### config.mk
export PLATFORM = ihp-sg13g2
export DESIGN_NAME = decoder_pulse
export DESIGN_NICKNAME = d
export VERILOG_FILES = /design/src/rtl/decoder_pkg.sv /design/src/rtl/code_fifo.sv /design/src/rtl/decoder_pulse.sv
export SDC_FILE = /design/constraint.sdc
export NUM_CORES = 1
export LEC_CHECK = 0
export BUFFER_PORTS_ARGS = -buffer_cell sg13g2_buf_2
export CAP_MARGIN = 20
export CORE_UTILIZATION = 35
export DETAILED_ROUTE_END_ITERATION = 16
export GPL_TIMING_DRIVEN = 0
export PLACE_DENSITY = 0.57
export REMOVE_ABC_BUFFERS = 1
export SYNTH_ARGS = -nofsm -noshare
export SYNTH_HDL_FRONTEND = slang
export SYNTH_SLANG_ARGS = --single-unit
export TNS_END_PERCENT = 20
### constraint.sdc
create_clock -name clk -period 1.3 [get_ports clk]
set_clock_uncertainty 0.1 [all_clocks]
set_input_delay 0.39 -clock clk [delete_from_list [all_inputs] [get_ports clk]]
set_output_delay 0.39 -clock clk [all_outputs]
set_load 0.005 [all_outputs]
### src/rtl/decoder_pkg.sv
// Shared widths, FSM encoding and code-to-line helper for the sequential 3-to-8 decoder.
package decoder_pkg;
  localparam int CODE_W = 3;
  localparam int OUT_W  = 8;

  typedef enum logic [1:0] {IDLE, PULSE, GAP} state_t;

  function automatic logic [OUT_W-1:0] onehot(input logic [CODE_W-1:0] code);
    return OUT_W'(1) << code;
  endfunction
endpackage

### src/rtl/code_fifo.sv
// Synchronous FIFO, combinational head on dout; push ignored when full, pop ignored when empty.
// Pointers wrap naturally at DEPTH (power of 2); level tracks occupancy 0..DEPTH.
module code_fifo #(
  parameter int WIDTH = 3,
  parameter int DEPTH = 4,
  localparam int AW = $clog2(DEPTH),
  localparam int LW = $clog2(DEPTH + 1)
) (
  input  logic             clk,
  input  logic             rst,
  input  logic             push,
  input  logic             pop,
  input  logic [WIDTH-1:0] din,
  output logic [WIDTH-1:0] dout,
  output logic             full,
  output logic             empty,
  output logic [LW-1:0]    level
);
  logic [WIDTH-1:0] mem [DEPTH];
  logic [AW-1:0]    wr_ptr;
  logic [AW-1:0]    rd_ptr;
  logic             push_ok;
  logic             pop_ok;

  // Fullness is judged before any same-cycle pop, so a full FIFO refuses the push.
  assign push_ok = push && !full;
  assign pop_ok  = pop && !empty;
  assign full    = (level == LW'(DEPTH));
  assign empty   = (level == '0);
  assign dout    = mem[rd_ptr];

  always_ff @(posedge clk) begin
    if (push_ok) mem[wr_ptr] <= din;
  end

  always_ff @(posedge clk or posedge rst) begin
    if (rst) begin
      wr_ptr <= '0;
      rd_ptr <= '0;
      level  <= '0;
    end else begin
      if (push_ok) wr_ptr <= wr_ptr + AW'(1);
      if (pop_ok)  rd_ptr <= rd_ptr + AW'(1);
      case ({push_ok, pop_ok})
        2'b10:   level <= level + LW'(1);
        2'b01:   level <= level - LW'(1);
        default: level <= level;
      endcase
    end
  end
endmodule

### src/rtl/decoder_pulse.sv
// Buffers 3-bit codes and replays each as a PULSE_LEN-cycle one-hot on X, then GAP_LEN zero cycles and one IDLE cycle.
// First pulse appears one cycle after the pop edge; in_ready = !full, en only gates leaving IDLE.
module decoder_pulse
  import decoder_pkg::*;
#(
  parameter int PULSE_LEN  = 1,
  parameter int GAP_LEN    = 0,
  parameter int FIFO_DEPTH = 4,
  localparam int LW = $clog2(FIFO_DEPTH + 1)
) (
  input  logic              clk,
  input  logic              rst,
  input  logic              in_valid,
  input  logic [CODE_W-1:0] in_code,
  output logic              in_ready,
  input  logic              en,
  output logic [OUT_W-1:0]  X,
  output logic              busy,
  output logic              pulse_done,
  output logic [LW-1:0]     level
);
  localparam int MAXL = (PULSE_LEN > GAP_LEN) ? PULSE_LEN : GAP_LEN;
  localparam int CW   = (MAXL > 1) ? $clog2(MAXL) : 1;
  localparam logic [CW-1:0] PULSE_LOAD = CW'(PULSE_LEN - 1);
  localparam logic [CW-1:0] GAP_LOAD   = (GAP_LEN > 0) ? CW'(GAP_LEN - 1) : '0;

  state_t            state;
  state_t            state_d;
  logic [CW-1:0]     cnt;
  logic [CW-1:0]     cnt_d;
  logic [OUT_W-1:0]  x_d;
  logic              pop;
  logic              full;
  logic              empty;
  logic [CODE_W-1:0] head;

  code_fifo #(.WIDTH(CODE_W), .DEPTH(FIFO_DEPTH)) u_fifo (
    .clk   (clk),
    .rst   (rst),
    .push  (in_valid),
    .pop   (pop),
    .din   (in_code),
    .dout  (head),
    .full  (full),
    .empty (empty),
    .level (level)
  );

  assign in_ready = !full;

  always_ff @(posedge clk or posedge rst) begin
    if (rst) begin
      state <= IDLE;
      cnt   <= '0;
      X     <= '0;
    end else begin
      state <= state_d;
      cnt   <= cnt_d;
      X     <= x_d;
    end
  end

  always_comb begin
    state_d = state;
    cnt_d   = cnt;
    x_d     = X;
    pop     = 1'b0;
    case (state)
      IDLE: begin
        x_d = '0;
        if (en && !empty) begin
          pop     = 1'b1;
          x_d     = onehot(head);
          cnt_d   = PULSE_LOAD;
          state_d = PULSE;
        end
      end
      PULSE: begin
        if (cnt == '0) begin
          x_d = '0;
          if (GAP_LEN > 0) begin
            state_d = GAP;
            cnt_d   = GAP_LOAD;
          end else begin
            state_d = IDLE;
          end
        end else begin
          cnt_d = cnt - CW'(1);
        end
      end
      GAP: begin
        x_d = '0;
        if (cnt == '0) state_d = IDLE;
        else           cnt_d   = cnt - CW'(1);
      end
      default: begin
        state_d = IDLE;
        x_d     = '0;
      end
    endcase
  end

  always_comb begin
    busy       = (state != IDLE);
    pulse_done = (state == PULSE) && (cnt == '0);
  end
endmodule

## Word-level counts from Yosys, hierarchy flattened

Memory sizes are Yosys's and may differ from the RTL's.
Index checks and enable logic that the tools add are counted.

| operators by class | value |
|---|---|
| $add $sub $neg | 5 |
| eq/ne operators | 8 |
| shifts and indexed selects | 1 |
| muxes and demuxes | 14 |
| bitwise operators | 1 |
| reductions and logical operators | 14 |

Operators with widths:

| operator | count |
|---|---|
| two-way mux 8 bit | 2 |
| case mux 8 bit (2 select lines) | 1 |
| left shift 1 x 3 -> 8 bit (first input constant) | 1 |
| two-way mux 1 bit | 6 |
| != test 2 bit (second input constant) | 3 |
| case mux 3 bit (2 select lines) | 1 |
| nonzero test 2 bit | 3 |
| adder 2 x 1 -> 2 bit (second input constant) | 2 |
| equality test 2 x 1 -> 1 bit (second input constant) | 2 |
| equality test 2 bit (second input constant) | 2 |
| logical AND 1 bit | 4 |
| two-way mux 2 bit | 2 |
| case mux 2 bit (2 select lines) | 1 |
| AND reduction 2 bit | 2 |
| adder 3 x 1 -> 3 bit (second input constant) | 1 |
| equality test 3 bit (second input constant) | 1 |
| zero test 3 bit | 1 |
| subtractor 3 x 1 -> 3 bit (second input constant) | 1 |
| zero test 1 bit | 2 |
| zero test 2 bit | 1 |
| case mux 1 bit (2 select lines) | 1 |
| OR reduction 2 bit | 1 |
| NOT 1 bit | 1 |
| subtractor 1 bit (second input constant) | 1 |

| storage, ports and cells | value |
|---|---|
| register bits after elaboration | 18 |
| bits in writable memories | 12 |
| bits of input ports | 7 |
| output and inout port bits | 14 |
| word-level logic and storage cells | 50 |
| memories | 1 |

Memories:

| name | words | width | rd ports | clocked after memory_dff | write ports | line | RTL |
|---|---|---|---|---|---|---|---|
| u_fifo.mem | 4 | 3 | 1 | 0 | 1 | code_fifo.sv:19 | `logic [WIDTH-1:0] mem [DEPTH];` |

## Depth between registers and ports, before layout

| logic depth | value |
|---|---|
| depth after elaboration | 8 |
| depth in mapped cells | 5 |
| mapped depth without buffers | 4 |

## Cells and area by module

Synthesis repeated with hierarchy kept, for this count alone.

| second synthesis, totals | value |
|---|---|
| cells, all modules | 105 |
| area, all modules | 2340.6 um^2 |

By module, submodules not included:

| module | times used | cells an instance | area each (um^2) |
|---|---|---|---|
| code_fifo | 1 | 77 | 1727.3 |
| decoder_pulse | 1 | 28 | 613.3 |

## Worst setup path after synthesis

OpenSTA, ideal clock, no wires.

| path | value |
|---|---|
| kind | reg2reg |
| start point | reg u_fifo.level[0] |
| end point | mem u_fifo.mem[3][0] |
| setup time | 122 ps |
| arrival time | 809 ps |
| data required time | 1078 ps |
| path slack | 269 ps |
| stages on the path, launching flop included | 5 |
| cells stage by stage | dfrbpq_1 or3_1 buf_4 and4_1 mux2_1 |

| between the ends | value |
|---|---|
| cells in the longest elaborated chain, start to end | 5 |

RTL lines:

| item | line | RTL |
|---|---|---|
| start: declaration | code_fifo.sv:17 | `output logic [LW-1:0] level` |
| start signal: assignment | code_fifo.sv:45 | `2'b10: level <= level + LW'(1);` |
| start signal: assignment | code_fifo.sv:46 | `2'b01: level <= level - LW'(1);` |
| start signal: assignment | code_fifo.sv:47 | `default: level <= level;` |
| equality test 3 bit | code_fifo.sv:28 | `assign full = (level == LW'(DEPTH));` |
| zero test 1 bit | n/a |  |
| net in_ready | decoder_pulse.sv:15 | `output logic in_ready,` |
| logical AND 1 bit | code_fifo.sv:26 | `assign push_ok = push && !full;` |
| two-way mux 1 bit | code_fifo.sv:33 | `if (push_ok) mem[wr_ptr] <= din;` |
| two-way mux 1 bit (not written as such) | code_fifo.sv:33 |  |
| end: declaration | code_fifo.sv:19 |  |

The timed path passes the listed nets, and every way through them passes these cells.

## Worst setup path after layout

| path | value |
|---|---|
| start point | reg u_fifo.level[2] |
| end point | out in_ready |

| between the ends | value |
|---|---|
| cells in the longest elaborated chain, start to end | 2 |

RTL lines:

| item | line | RTL |
|---|---|---|
| equality test 3 bit | code_fifo.sv:28 |  |
| zero test 1 bit | decoder_pulse.sv:49 | `assign in_ready = !full;` |
| end: declaration | decoder_pulse.sv:15 |  |

No other way between the ends.

==> impl_results.md <==
- Detail Route Antenna Nets: 0
- WL Metal2: 1820 microns
- Psw: 0.000670 W
- # nets final: 143
- Finished Cell Area: 2590 sq um
- Syn Inst Count: 95
- Synth top cells by count: 28 x dfrbpq_1, 12 x mux2_1, 6 x nor2b_1
- WL Metal4: 7 microns
- Power per standard cell area: 1140 nW/um^2
- Die area: 13,300 sq um
- Critical path arrival: 0.75 ns
- Starting density of the core: 37.5%
- Sequential cell area: 1370 sq um
- Initial antenna violation count: 0
- Vias in the first global route: 805
- Peak VDD IR: 4420 uV
- CP top delay family: flip-flops
- H-tree Lvls: 2
- Status: finished, final reports clean
- Synth cell types: 27
- P_int: 0.00228 W
- RSZ-0062 raised after global routing: false
- Via Count: 765
- Yosys Warn Count: 1
- Total grt overflow: 0
- Final core utilization: 42.9%
- Cell chain of the critical path: inv_2 > or3_2 > buf_2
- Worst-Skew Late Latency: 0.20 ns
- Hold endpoint: u_fifo.mem[2][1]
- Detail Placement HPWL: 2500 microns
- Worst Path Required: 0.81 ns
- Worst setup path class: reg -> out
- Worst Hold Depth: 1
- Max Slew Vio Count: 0
- Overall global routing resource usage: 3.59%
- Sw Share: 22.7%
- Layout fillers: 367
- Initial DRC count: 40
- Worst Path Buf+Inv: 2
- Die W: 115 microns
- GPL Wtd Cong: 0.474
- # DRC: 0
- Crit end category: output pin
- Reg power frac: 61.9%
- Clock network power share: 10.7%
- Post-route insts no fill: 134
- Post-synthesis register bit count: 28
- Gate power share: 27.4%
- P_leak: 226 nW
- Count leader, synth: dfrbpq_1
- Critical-path maximum fanout: 5
- MaxCap Viol Count: 0
- Fmax: 804 MHz
- Metal3 wire length: 1520 microns
- Ant diodes: 0
- Mean Syn Cell Area: 23.8 sq um
- Period utilisation layout: 95.6%
- DRT Pass-1 Iters: 4
- Worst-path clk slew: 0.05 ns
- Slowest Stage Delay on Critical Path: 0.24 ns
- Via-per-instance ratio: 5.71
- Total core area: 6020 sq um
- Critical R2R Capture: u_fifo.mem[1][0]
- Reg2Reg Depth: 5
- Tap Count: 0
- Post-Syn Area: 2260 sq um
- Routed len/inst: 25.0 microns
- Setup violators final: 0
- Cell Area, Placed: 2480 sq um
- TritonCTS Buffers: 5
- Post-synthesis sequential area ratio: 60.7%
- CTS tree: built
- Yosys top cell by area: dfrbpq_1
- CP max-delay cell: dfrbpq_1
- Port Buffers: 20
- Fin. Hold Viols: 0
- Total power: 0.00295 W
- Synth Flop Type: dfrbpq_1
- Proportion of layout cells with a drive suffix above 1: 25.4%
- Dpl cells: 127
- Clk root buf: buf_4
- Routed Wire Length: 3350 microns
- Least-Margin Pin Slew: 0.252 ns
- Top-area cell type share of the netlist area: 60.7%
- Final Critical Period: 1.24 ns
- First-pass GRT wire length: 5190 microns
- Max-fanout violation count: 0
- Top Ports: 21
- Reg2reg start: u_fifo.level[0]
- R2r setup slk: 0.10 ns
- Clock Tree Buf Depth: 2
- Top cells by area, synth: dfrbpq_1 61%, mux2_1 9.6%, mux4_1 5.1%, xnor2_1 2.6%, nor2b_1 2.4%
- Rows: 20
- Die Span Y: 115 microns
- CTS Sinks: 28
- Slew headroom: 89.9%
- WP depth: 3
- Min-delay src: u_fifo.mem[2][1]
- Startpoint types: register
- Largest net degree at the start of global routing: 9
- Hold Crit Class: reg -> reg
- Multi-input combinational cell area: 797 sq um
- Area Overhead vs Synth: 14.4%
[stage by stage]
stage | hold slack (ns) | setup WS (ns) | setup TNS [ns]
2_1_floorplan | 0.179 | 0.270 | 0
3_3_place_gp | 0.194 | 0.0319 | 0
3_5_place_dp | 0.212 | -0.0911 | -0.495
4_1_cts | 0.225 | 0.00379 | 0
5_1_grt | 0.240 | 0.00987 | 0
6_report | 0.222 | 0.0568 | 0
[power groups by stage]
stage	combinational (W)	sequential, W	clock (W)
after floorplan	0.000565	0.00182	0
after global placement	0.000754	0.00186	0
after detailed placement	0.000793	0.00185	0
after CTS	0.000803	0.00184	0.000325
after global routing	0.000890	0.00186	0.000357
final	0.000808	0.00183	0.000316
[how the worst max path moves through the flow]
stage,startpoint,to,slack (ns)
detailed placement,in_valid,u_fifo.mem[0][0],-0.09
finish,u_fifo.level[2],in_ready,0.06
floorplan,in_valid,u_fifo.mem[0][0],0.27
global placement,in_valid,u_fifo.mem[0][0],0.03
CTS,u_fifo.level[0],in_ready,0.004
global route,u_fifo.level[0],in_ready,0.01
[kinds of logic (layout without fill, tap and decap cells)]
kind of cell           after synthesis  in the layout  synth area share (%)
AO/OA/AOI/OAI                        4              4                  1.85
XOR/XNOR                             5              5                  3.21
buffers and inverters                7             35                  4.01
flip-flops                          28             28                  60.7
multiplexers                        15             15                  14.7
other                                1             12                 0.321
AND/OR/NAND/NOR                     35             35                  15.2
[repair_timing]
item / CTS / global route
setup buffers: 1 / 1
gates cloned: 0 / 0
pin swaps: 1 / 2
hold buffers: 0 / 0
endpoints found under the setup margin: 1 / 13
resized for setup: 2 / 2
[layout make-up]
type	count	share of cell area (%)
sequential	28	53.1
multi-input combinational	59	30.8
timing repair buffer	26	9.05
tie	12	3.37
clock buffer	5	2.81
inverter	4	0.912
[sequential cells by signal (all words and copies together), names as in the netlist]
signal and cells:
u_fifo.rd_ptr 2, u_fifo.mem 12, state 1, u_fifo.level 3
X 8, u_fifo.wr_ptr 2
[cells in the final DEF (no fill, tap or decap), drive strengths merged, types with 2 or more instances in the layout]
| master | instances |
|---|---|
| and2 | 3 |
| and3 | 3 |
| and4 | 2 |
| buf | 31 |
| dfrbpq | 28 |
| inv | 4 |
| mux2 | 12 |
| mux4 | 3 |
| nand2 | 4 |
| nand3 | 3 |
| nor2 | 5 |
| nor2b | 6 |
| nor3 | 6 |
| o21ai | 2 |
| tiehi | 12 |
| xnor2 | 4 |
[routing by layer]
layer,vias to the layer above,share of wire [%],track usage (%)
Metal3,2,45,5.92
Metal1,426,-,-
Metal5,-,0,0
Metal2,337,54,8.79
Metal4,0,0.21,0
No activity file was read; power rests on OpenSTA's default activity.
